$ cat src/rtl/fore_box_overlay.sv
// Overlays up to NUM_BOXES foreground bounding boxes onto the VGA pixel stream.
// Optional interior tint is built when FORE_OVERLAY_FILL_EN is defined.
module fore_box_overlay #(
  parameter int unsigned NUM_BOXES   = 15,
  parameter int unsigned COORD_SHIFT = 2,
  parameter int unsigned BORDER      = 2,
  parameter logic [9:0]  BOX_R       = 10'h3FF,
  parameter logic [9:0]  BOX_G       = 10'h000,
  parameter logic [9:0]  BOX_B       = 10'h000
) (
  input  logic        i_vga_clk,
  input  logic        i_rst,
  input  logic [7:0]  i_fore,
  input  logic        i_fore_valid,
  input  logic        i_clear,
  input  logic [9:0]  i_red,
  input  logic [9:0]  i_green,
  input  logic [9:0]  i_blue,
  input  logic [12:0] i_horizon,
  input  logic [12:0] i_vertical,
  input  logic        i_valid,
  output logic [9:0]  o_red,
  output logic [9:0]  o_green,
  output logic [9:0]  o_blue,
  output logic        o_valid,
  output logic [3:0]  o_box_count,
  output logic        o_loaded
);

  localparam int unsigned NBYTES = 4 * NUM_BOXES;
  localparam int unsigned CNT_W  = $clog2(NBYTES);

  logic [CNT_W-1:0]     r_cnt;
  logic                 r_pending;
  logic [7:0]           r_sh [NUM_BOXES][4];
  logic [7:0]           r_ac [NUM_BOXES][4];
  logic [7:0]           w_tab [NUM_BOXES][4];
  logic [NUM_BOXES-1:0] r_ac_valid;
  logic [NUM_BOXES-1:0] w_sh_valid;
  logic [NUM_BOXES-1:0] w_tab_valid;
  logic [3:0]           w_sh_count;
  logic [3:0]           r_box_count;
  logic                 r_loaded;
  logic                 w_last;
  logic                 w_frame_start;
  logic                 w_swap;
  logic                 w_border;
`ifdef FORE_OVERLAY_FILL_EN
  logic                 w_inside;
`endif
  logic [9:0]           r_red, r_green, r_blue;
  logic                 r_valid;

  function automatic logic [12:0] lo_edge(input logic [7:0] b);
    return 13'({b, {COORD_SHIFT{1'b0}}});
  endfunction

  function automatic logic [12:0] hi_edge(input logic [7:0] b);
    return 13'({b, {COORD_SHIFT{1'b1}}});
  endfunction

  function automatic logic in_box(input logic [7:0] x1, y1, x2, y2,
                                  input logic [12:0] h, v);
    return (h >= lo_edge(x1)) && (h <= hi_edge(x2)) &&
           (v >= lo_edge(y1)) && (v <= hi_edge(y2));
  endfunction

  function automatic logic edge_hit(input logic [7:0] x1, y1, x2, y2,
                                    input logic [12:0] h, v);
    return in_box(x1, y1, x2, y2, h, v) &&
           (((h - lo_edge(x1)) < 13'(BORDER)) || ((hi_edge(x2) - h) < 13'(BORDER)) ||
            ((v - lo_edge(y1)) < 13'(BORDER)) || ((hi_edge(y2) - v) < 13'(BORDER)));
  endfunction

  assign w_last        = i_fore_valid && (r_cnt == CNT_W'(NBYTES - 1));
  assign w_frame_start = i_valid && (i_horizon == 13'd0) && (i_vertical == 13'd0);
  // r_pending is the registered commit, so a commit on the frame-start cycle waits a frame
  assign w_swap        = w_frame_start && r_pending && !i_clear;

  // Shadow validity and popcount
  always_comb begin
    w_sh_count = 4'd0;
    for (int i = 0; i < NUM_BOXES; i++) begin
      w_sh_valid[i] = (r_sh[i][2] >= r_sh[i][0]) && (r_sh[i][3] >= r_sh[i][1]) &&
                      (|{r_sh[i][0], r_sh[i][1], r_sh[i][2], r_sh[i][3]});
      w_sh_count    = w_sh_count + 4'(w_sh_valid[i]);
    end
  end

  // The frame-start pixel that triggers a swap already sees the new table
  always_comb begin
    w_tab_valid = w_swap ? w_sh_valid : r_ac_valid;
    for (int i = 0; i < NUM_BOXES; i++) begin
      for (int f = 0; f < 4; f++) begin
        w_tab[i][f] = w_swap ? r_sh[i][f] : r_ac[i][f];
      end
    end
  end

  always_comb begin
    w_border = 1'b0;
`ifdef FORE_OVERLAY_FILL_EN
    w_inside = 1'b0;
`endif
    for (int i = 0; i < NUM_BOXES; i++) begin
      if (i_valid && w_tab_valid[i]) begin
        w_border = w_border | edge_hit(w_tab[i][0], w_tab[i][1], w_tab[i][2], w_tab[i][3],
                                       i_horizon, i_vertical);
`ifdef FORE_OVERLAY_FILL_EN
        w_inside = w_inside | in_box(w_tab[i][0], w_tab[i][1], w_tab[i][2], w_tab[i][3],
                                     i_horizon, i_vertical);
`endif
      end
    end
  end

  // Shadow/active coordinates need no reset; only validity is tracked
  always_ff @(posedge i_vga_clk) begin
    if (i_fore_valid && !i_clear) begin
      r_sh[r_cnt[CNT_W-1:2]][r_cnt[1:0]] <= i_fore;
    end
    if (w_swap) begin
      r_ac <= r_sh;
    end
  end

  always_ff @(posedge i_vga_clk or posedge i_rst) begin
    if (i_rst) begin
      r_cnt       <= '0;
      r_pending   <= 1'b0;
      r_ac_valid  <= '0;
      r_box_count <= 4'd0;
      r_loaded    <= 1'b0;
    end else if (i_clear) begin
      r_cnt       <= '0;
      r_pending   <= 1'b0;
      r_ac_valid  <= '0;
      r_box_count <= 4'd0;
    end else begin
      if (i_fore_valid) begin
        r_cnt <= w_last ? '0 : r_cnt + CNT_W'(1);
      end
      if (w_swap) begin
        r_pending   <= 1'b0;
        r_ac_valid  <= w_sh_valid;
        r_box_count <= w_sh_count;
        r_loaded    <= 1'b1;
      end
      if (w_last) begin
        r_pending <= 1'b1;
      end
    end
  end

  always_ff @(posedge i_vga_clk or posedge i_rst) begin
    if (i_rst) begin
      r_red   <= 10'd0;
      r_green <= 10'd0;
      r_blue  <= 10'd0;
      r_valid <= 1'b0;
    end else begin
      r_valid <= i_valid;
      if (w_border) begin
        r_red   <= BOX_R;
        r_green <= BOX_G;
        r_blue  <= BOX_B;
`ifdef FORE_OVERLAY_FILL_EN
      end else if (w_inside) begin
        r_red   <= 10'((i_red   >> 1) + (BOX_R >> 1));
        r_green <= 10'((i_green >> 1) + (BOX_G >> 1));
        r_blue  <= 10'((i_blue  >> 1) + (BOX_B >> 1));
`endif
      end else begin
        r_red   <= i_red;
        r_green <= i_green;
        r_blue  <= i_blue;
      end
    end
  end

  assign o_red       = r_red;
  assign o_green     = r_green;
  assign o_blue      = r_blue;
  assign o_valid     = r_valid;
  assign o_box_count = r_box_count;
  assign o_loaded    = r_loaded;

endmodule

$ cat config.mk
export PLATFORM = asap7
export DESIGN_NAME = fore_box_overlay
export DESIGN_NICKNAME = d
export VERILOG_FILES = /design/src/rtl/fore_box_overlay.sv
export SDC_FILE = /design/constraint.sdc
export NUM_CORES = 2
export LEC_CHECK = 0
export ABC_AREA = 0
export BUFFER_PORTS_ARGS = -buffer_cell BUFx2_ASAP7_75t_R
export CAP_MARGIN = 20
export CORE_ASPECT_RATIO = 1.5
export CORE_UTILIZATION = 50
export CORNER = WC
export DETAILED_ROUTE_END_ITERATION = 12
export PLACE_DENSITY = 0.75
export SLEW_MARGIN = 20
export SYNTH_ARGS = -nofsm -noshare
export SYNTH_HDL_FRONTEND = slang
export SYNTH_SLANG_ARGS = --single-unit
$ cat constraint.sdc
# times in ps, capacitances in fF
create_clock -name i_vga_clk -period 2840 [get_ports i_vga_clk]
set_input_delay 142 -clock i_vga_clk [delete_from_list [all_inputs] [get_ports i_vga_clk]]
set_output_delay 142 -clock i_vga_clk [all_outputs]
set_load 0.5 [all_outputs]
[Yosys cells after proc, flatten, opt, wreduce, memory -nomap -nowiden]
Cells that the tools add are included.
Word-level totals
  bits in read-only memories: 0
  logic and storage cells: 649
  memories kept: 0
  output and inout bits: 36
  bits in writable memories: 0
  register bits after elaboration: 1018
  bits in latches: 0
Cells by class
  magnitude comparators: 154
  divide/modulo/power cells: 0
  shifts and indexed selects: 0
  reduce and logical (&&, ||, !) cells: 180
  add/sub/neg operators: 75
  mux-type cells: 93
  bitwise gates (word level): 17
  eq/ne operators: 1
  multiply operators: 0
Operators with widths (count)
  13-bit by 2-bit < comparator with 1-bit output, second input constant: 60
  8-bit two-way mux: 61
  480-bit bitwise mux: 1
  32-bit OR reduction: 15
  13-bit by 10-bit greater-or-equal comparator with 1-bit output: 30
  13-bit by 10-bit <= comparator with 1-bit output: 30
  10-bit by 13-bit subtractor with 13-bit output: 30
  13-bit by 10-bit subtractor with 13-bit output: 30
  8-bit greater-or-equal comparator: 30
  32-bit demux with 4-bit select: 1
  1-bit logical AND: 113
  1-bit logical OR: 45
  4-bit by 1-bit adder with 4-bit output: 11
  32-bit two-way mux: 1
  10-bit two-way mux: 3
  15-bit two-way mux: 2
  13-bit zero test: 2
  1-bit two-way mux: 18
  6-bit two-way mux: 3
  8-bit demux with 2-bit select: 1
  1-bit bitwise OR: 14
  4-bit two-way mux: 2
  6-bit by 1-bit adder with 6-bit output, second input constant: 1
  6-bit == test, second input constant: 1
  14 further kinds: 15

[Depth between registers and ports, before layout]
  depth in word-level cells: 42
  depth in mapped cells: 38
  mapped depth without buffers: 26

[Worst setup path before layout]
No wires, ideal clock.
  kind: input to register
  start: input port i_clear
  end: register r_red[0] (netlist: o_red[0])
  required time: 2802.0 ps
  arrival time: 1709.3 ps
  setup slack: 1092.7 ps
  library setup time: 38.0 ps
  path buffers: 12
  stages on the path: 37
  cell sequence: BUFx3 OR4x1 OR5x1 BUFx6f OR3x1 BUFx3 BUFx6f BUFx3 BUFx3 BUFx3 BUFx2 BUFx2 BUFx2 BUFx2 AND2x2 AOI21x1 FAx1 INVx1 FAx1 AND2x2 AND5x1 AO211x2 AO31x2 MAJx2 NOR2x1 AO21x1 FAx1 AND5x1 NAND2x1 OR5x1 OA211x2 OAI21x1 AO32x1 AOI221x1 AND5x2 BUFx3 NAND3x1
On the way
  cells in the longest elaborated chain, start to end: 39
  elaborated cells on any way between the ends: 393
  those cells by class: add/sub (60); order compare (120); mux (77); bitwise (14); reduce/logical (122)
Ends and longest elaborated chain
  from (decl): line 15  | input logic i_clear,
  1-bit zero test (*): line 78  | assign w_swap = w_frame_start && r_pending && !i_clear;
  1-bit logical AND (*): line 78
  8-bit two-way mux: line 95  | w_tab[i][f] = w_swap ? r_sh[i][f] : r_ac[i][f];
  13-bit by 10-bit subtractor with 13-bit output / 10-bit by 13-bit subtractor with 13-bit output (equally long branches): line 71  | (((h - lo_edge(x1)) < 13'(BORDER)) || ((hi_edge(x2) - h) < 13'(BORDER)) ||
  13-bit by 2-bit < comparator with 1-bit output: line 71
  1-bit logical OR (2 in a row): line 71
  1-bit logical OR: line 72  | ((v - lo_edge(y1)) < 13'(BORDER)) || ((hi_edge(y2) - v) < 13'(BORDER)));
  1-bit logical AND: line 70  | return in_box(x1, y1, x2, y2, h, v) &&
  [... 22 more ...]
  1-bit two-way mux: line 106  | if (i_valid && w_tab_valid[i]) begin
  1-bit bitwise OR: line 107  | w_border = w_border | edge_hit(w_tab[i][0], w_tab[i][1], w_tab[i][2], w_tab[i][3],
  1-bit two-way mux: line 106
  1-bit bitwise OR: line 107
  1-bit two-way mux: line 106
  1-bit bitwise OR: line 107
  1-bit two-way mux (*): line 106
  10-bit two-way mux (*): line 163  | if (w_border) begin
  to (signal assigned): line 174  | r_red <= i_red;
  to (decl): line 51  | logic [9:0] r_red, r_green, r_blue;
Mark *: on every way between the ends. The rest lies on a longest branch, timed or not.
A chain may end at the register's enable or synchronous reset.

[Worst setup path after layout]
  start: input port i_vertical[10]
  end: register r_green[6] (netlist: o_green[6])
On the way
  cells in the longest elaborated chain, start to end: 41
  elaborated cells on any way between the ends: 395
  those cells by class: add/sub (60); order compare (120); mux (77); bitwise (14); reduce/logical (124)
Ends and longest elaborated chain
  from (decl): line 20  | input logic [12:0] i_vertical,
  13-bit zero test: line 76  | assign w_frame_start = i_valid && (i_horizon == 13'd0) && (i_vertical == 13'd0);
  1-bit logical AND: line 76
  1-bit logical AND (2 in a row): line 78
  8-bit two-way mux: line 95
  13-bit by 10-bit subtractor with 13-bit output / 10-bit by 13-bit subtractor with 13-bit output (equally long branches): line 71
  13-bit by 2-bit < comparator with 1-bit output: line 71
  1-bit logical OR (2 in a row): line 71
  1-bit logical OR: line 72
  [... 23 more ...]
  1-bit two-way mux: line 106
  1-bit bitwise OR: line 107
  1-bit two-way mux: line 106
  1-bit bitwise OR: line 107
  1-bit two-way mux: line 106
  1-bit bitwise OR: line 107
  1-bit two-way mux (*): line 106
  10-bit two-way mux (*): line 163
  to (signal assigned): line 175  | r_green <= i_green;
  to (decl): line 51
Marks and branches as above.

==> impl_metrics.toml <==
[run_status]
status = "completed"

[synth]
synth.distinct_cells = 54
synth_area_um2 = 992.9
synth_warnings = 1
syn_avg_cell_area_um2 = 0.1264
ys_ff_latch = 1018
yosysSeqAreaShare_pct = 30.41
syn_inst = 7856
synth_flop_cell = "DFFHQNx1"
synthArstFlopShare_pct = 5.697

[power]
finalPower_mw = 0.7432
p_per_area_mw_per_mm2 = 730.5
total_leakage_power_nw = 12920
vdd_drop_max_mv = 0.6525

[timing]
finalHoldViolations = 0
rsz0062_at_grt = "false"
final-setup-viol-count = 0
worstMarginPinSlew_ps = 256.7
fin_tns_setup_ps = 0
fin_skew_ps = 18.37
period_share_pct = 62.02
final_max_slew_viol_count = 0
max_slew_margin_pct = 19.78
fmax_ghz = 0.5677
hold_slack_ps = 29.21
fin_crit_ps = 1761

[cts]
root_buffer = "BUFx16f"
cts_buffers = 54
cts_tree = "built"
clk_latency_ps = 141
clk_pin_slew_ps = 22
cts_hold_buf = 0
cts_buffer_depth = 3
cts-resized-gates = 0
htreeDepth = 2
postCtsSetupBuffers = 0
cts.sinks = 1018

[placement]
placed_cell_area_um2 = 986.1
hpwl_um = 21550
buffer_ports.inserted = 104
globalplace.congestion = 0.6641

[route]
drt_iter0_markers = 2216
vias = 77890
wl_m3_um = 15530
drt_wl_total_um = 31040
route.m4.wl_um = 4607
m2_length_um = 8208
drc = 0
vias_per_cell = 9.537
antenna_left = 0
dr.pass1.iters = 5
wl_per_cell_um = 3.801

[critical_path]
critPathMostFrequentCell = "MAJx2"
cpPeakStageDelay_ps = 129
crit_type = "in2reg"
cp_max_fo = 62
cp-end-kind = "register"
critPathSlowestCell = "OR3x1"
reg2reg_depth = 29
required_ps = 2934
crit_path_start_kind = "input pin"
arrival_ps = 1855

[layout]
most-common-layout-cells = "960 x DFFHQNx1, 882 x AO21x1, 757 x INVx1"
num_antenna_cells = 0
finish.utilization_pct = 51.59
layout.nets = 7776
final_area_mm2 = 0.001017
final_common_cell = "DFFHQNx1"
syn_to_final_growth_pct = 2.465
final_layout_size_suffix_gt1_share_pct = 30.13

[global_route]
grt-ovfl-total = 0
grt_pass1_vias = 68910
grt_max_degree = 68
track_usage_pct = 16.36
grt_first_pass_wirelength_um = 43150

[floorplanning]
initial_core_util_pct = 50.34
io_pins = 105
die_y_um = 56.58
placementRows = 201
die_area_mm2 = 0.002172
core_area_mm2 = 0.001972
die_x_um = 38.39

[worst_hold_path]
hp-class = "in2reg"
min_path_cells = 1

[job]
max_cap_viol_count = 0
[metrics by stage]
stage	worst slack (ps)	instances
finish	1079	8167
global route	1067	8167
CTS	1151	8157
detailed placement	1007	8062
global placement	1027	8060
floorplan	1093	7913
[final cells by class]
cell class                 count  area (um2)
tie                           58       2.537
clock buffer                  80       27.76
clock inverter                15       2.114
sequential                  1018       301.9
timing repair buffer         265       23.52
inverter                     779       34.44
multi-input combinational   5449       610.5
fill                        9586       954.9
tap                          503       14.67
[state kept, by name, indices dropped and copies added (netlist names)]
signal       count
o_blue          10
o_box_count      4
o_green         10
o_loaded         1
o_red           10
o_valid          1
r_ac           480
r_ac_valid      15
r_cnt            6
r_pending        1
r_sh           480
[critical path: cells and delay by family]
kind / cells / cell delay (ps)
buffers and inverters: 7 / 457
and+or+nand+nor: 10 / 585
AOI/OAI and AO/OA: 7 / 289
adders and majority gates: 6 / 320
[final timing paths]
check | startpoint | endpoint | slack [ps]
min in group asynchronous | i_rst | r_ac_valid[8] | 55
min reg2reg | r_ac[56] | r_ac[56] | 82
max reg2reg | r_pending | o_red[0] | 1113
max | i_vertical[10] | o_green[6] | 1079
min | i_valid | o_valid | 29
max in group asynchronous | i_rst | o_blue[4] | 2597
[report_power, final]
part	total (mW)	internal, mW	switching, mW	leakage, nW
logic	0.0949	0.0373	0.0487	8960
clock network	0.298	0.174	0.124	641
registers	0.350	0.338	0.00876	3310
total	0.743	0.549	0.181	12900
[synth_stat cells (9+ instances only)]
master | number | area (um2)
AND2x2 | 433 | 37.88
AND3x1 | 141 | 12.33
AND4x1 | 211 | 21.53
AND5x1 | 366 | 42.69
AO211x2 | 22 | 5.132
AO21x1 | 882 | 77.16
AO221x1 | 76 | 11.08
AO222x2 | 12 | 2.100
AO22x1 | 62 | 8.136
AO31x2 | 10 | 2.333
AO32x1 | 26 | 3.033
AOI211x1 | 38 | 6.648
AOI21x1 | 133 | 15.51
AOI221x1 | 21 | 4.287
AOI22x1 | 27 | 3.937
BUFx2 | 546 | 39.80
BUFx3 | 43 | 3.762
BUFx4f | 9 | 1.050
BUFx6f | 10 | 1.458
DFFASRHQNx1 | 58 | 21.99
DFFHQNx1 | 960 | 279.9
FAx1 | 82 | 16.74
INVx1 | 773 | 33.81
MAJx2 | 265 | 34.77
NAND2x1 | 279 | 24.41
NAND3x1 | 25 | 4.010
NOR2x1 | 689 | 60.27
NOR3x1 | 24 | 3.849
OA211x2 | 127 | 14.81
OA21x2 | 222 | 22.66
OA221x2 | 12 | 2.799
OA222x2 | 13 | 2.274
OA22x2 | 41 | 5.978
OA31x2 | 179 | 39.15
OA33x2 | 22 | 3.208
OAI21x1 | 77 | 8.981
OAI22x1 | 27 | 3.937
OR2x2 | 216 | 18.90
OR3x1 | 177 | 15.48
OR4x1 | 79 | 8.063
OR5x1 | 75 | 8.748
XNOR2x2 | 332 | 53.25
XOR2x2 | 14 | 2.245
[metal layers]
metal  GRT usage [%]  share of wire (%)
M2             31.05                 26
M3             35.20                 50
M4             4.909                 15
M5             8.530                8.4
M6           0.01127               0.16
M7            0.2091               0.16
[cell families (layout without fill, tap and decap cells)]
group	after synthesis	count (layout)	synth area share, %
flip-flops	1018	1018	30.41
buffers and inverters	1388	1139	8.108
adder cells (fa/ha/maj)	347	347	5.188
AND/OR/NAND/NOR	2719	2719	26.09
AO/OA/AOI/OAI	2032	2032	24.53
other	1	58	0.004405
XOR/XNOR	351	351	5.677
No activity file was read; power rests on OpenSTA's default activity.
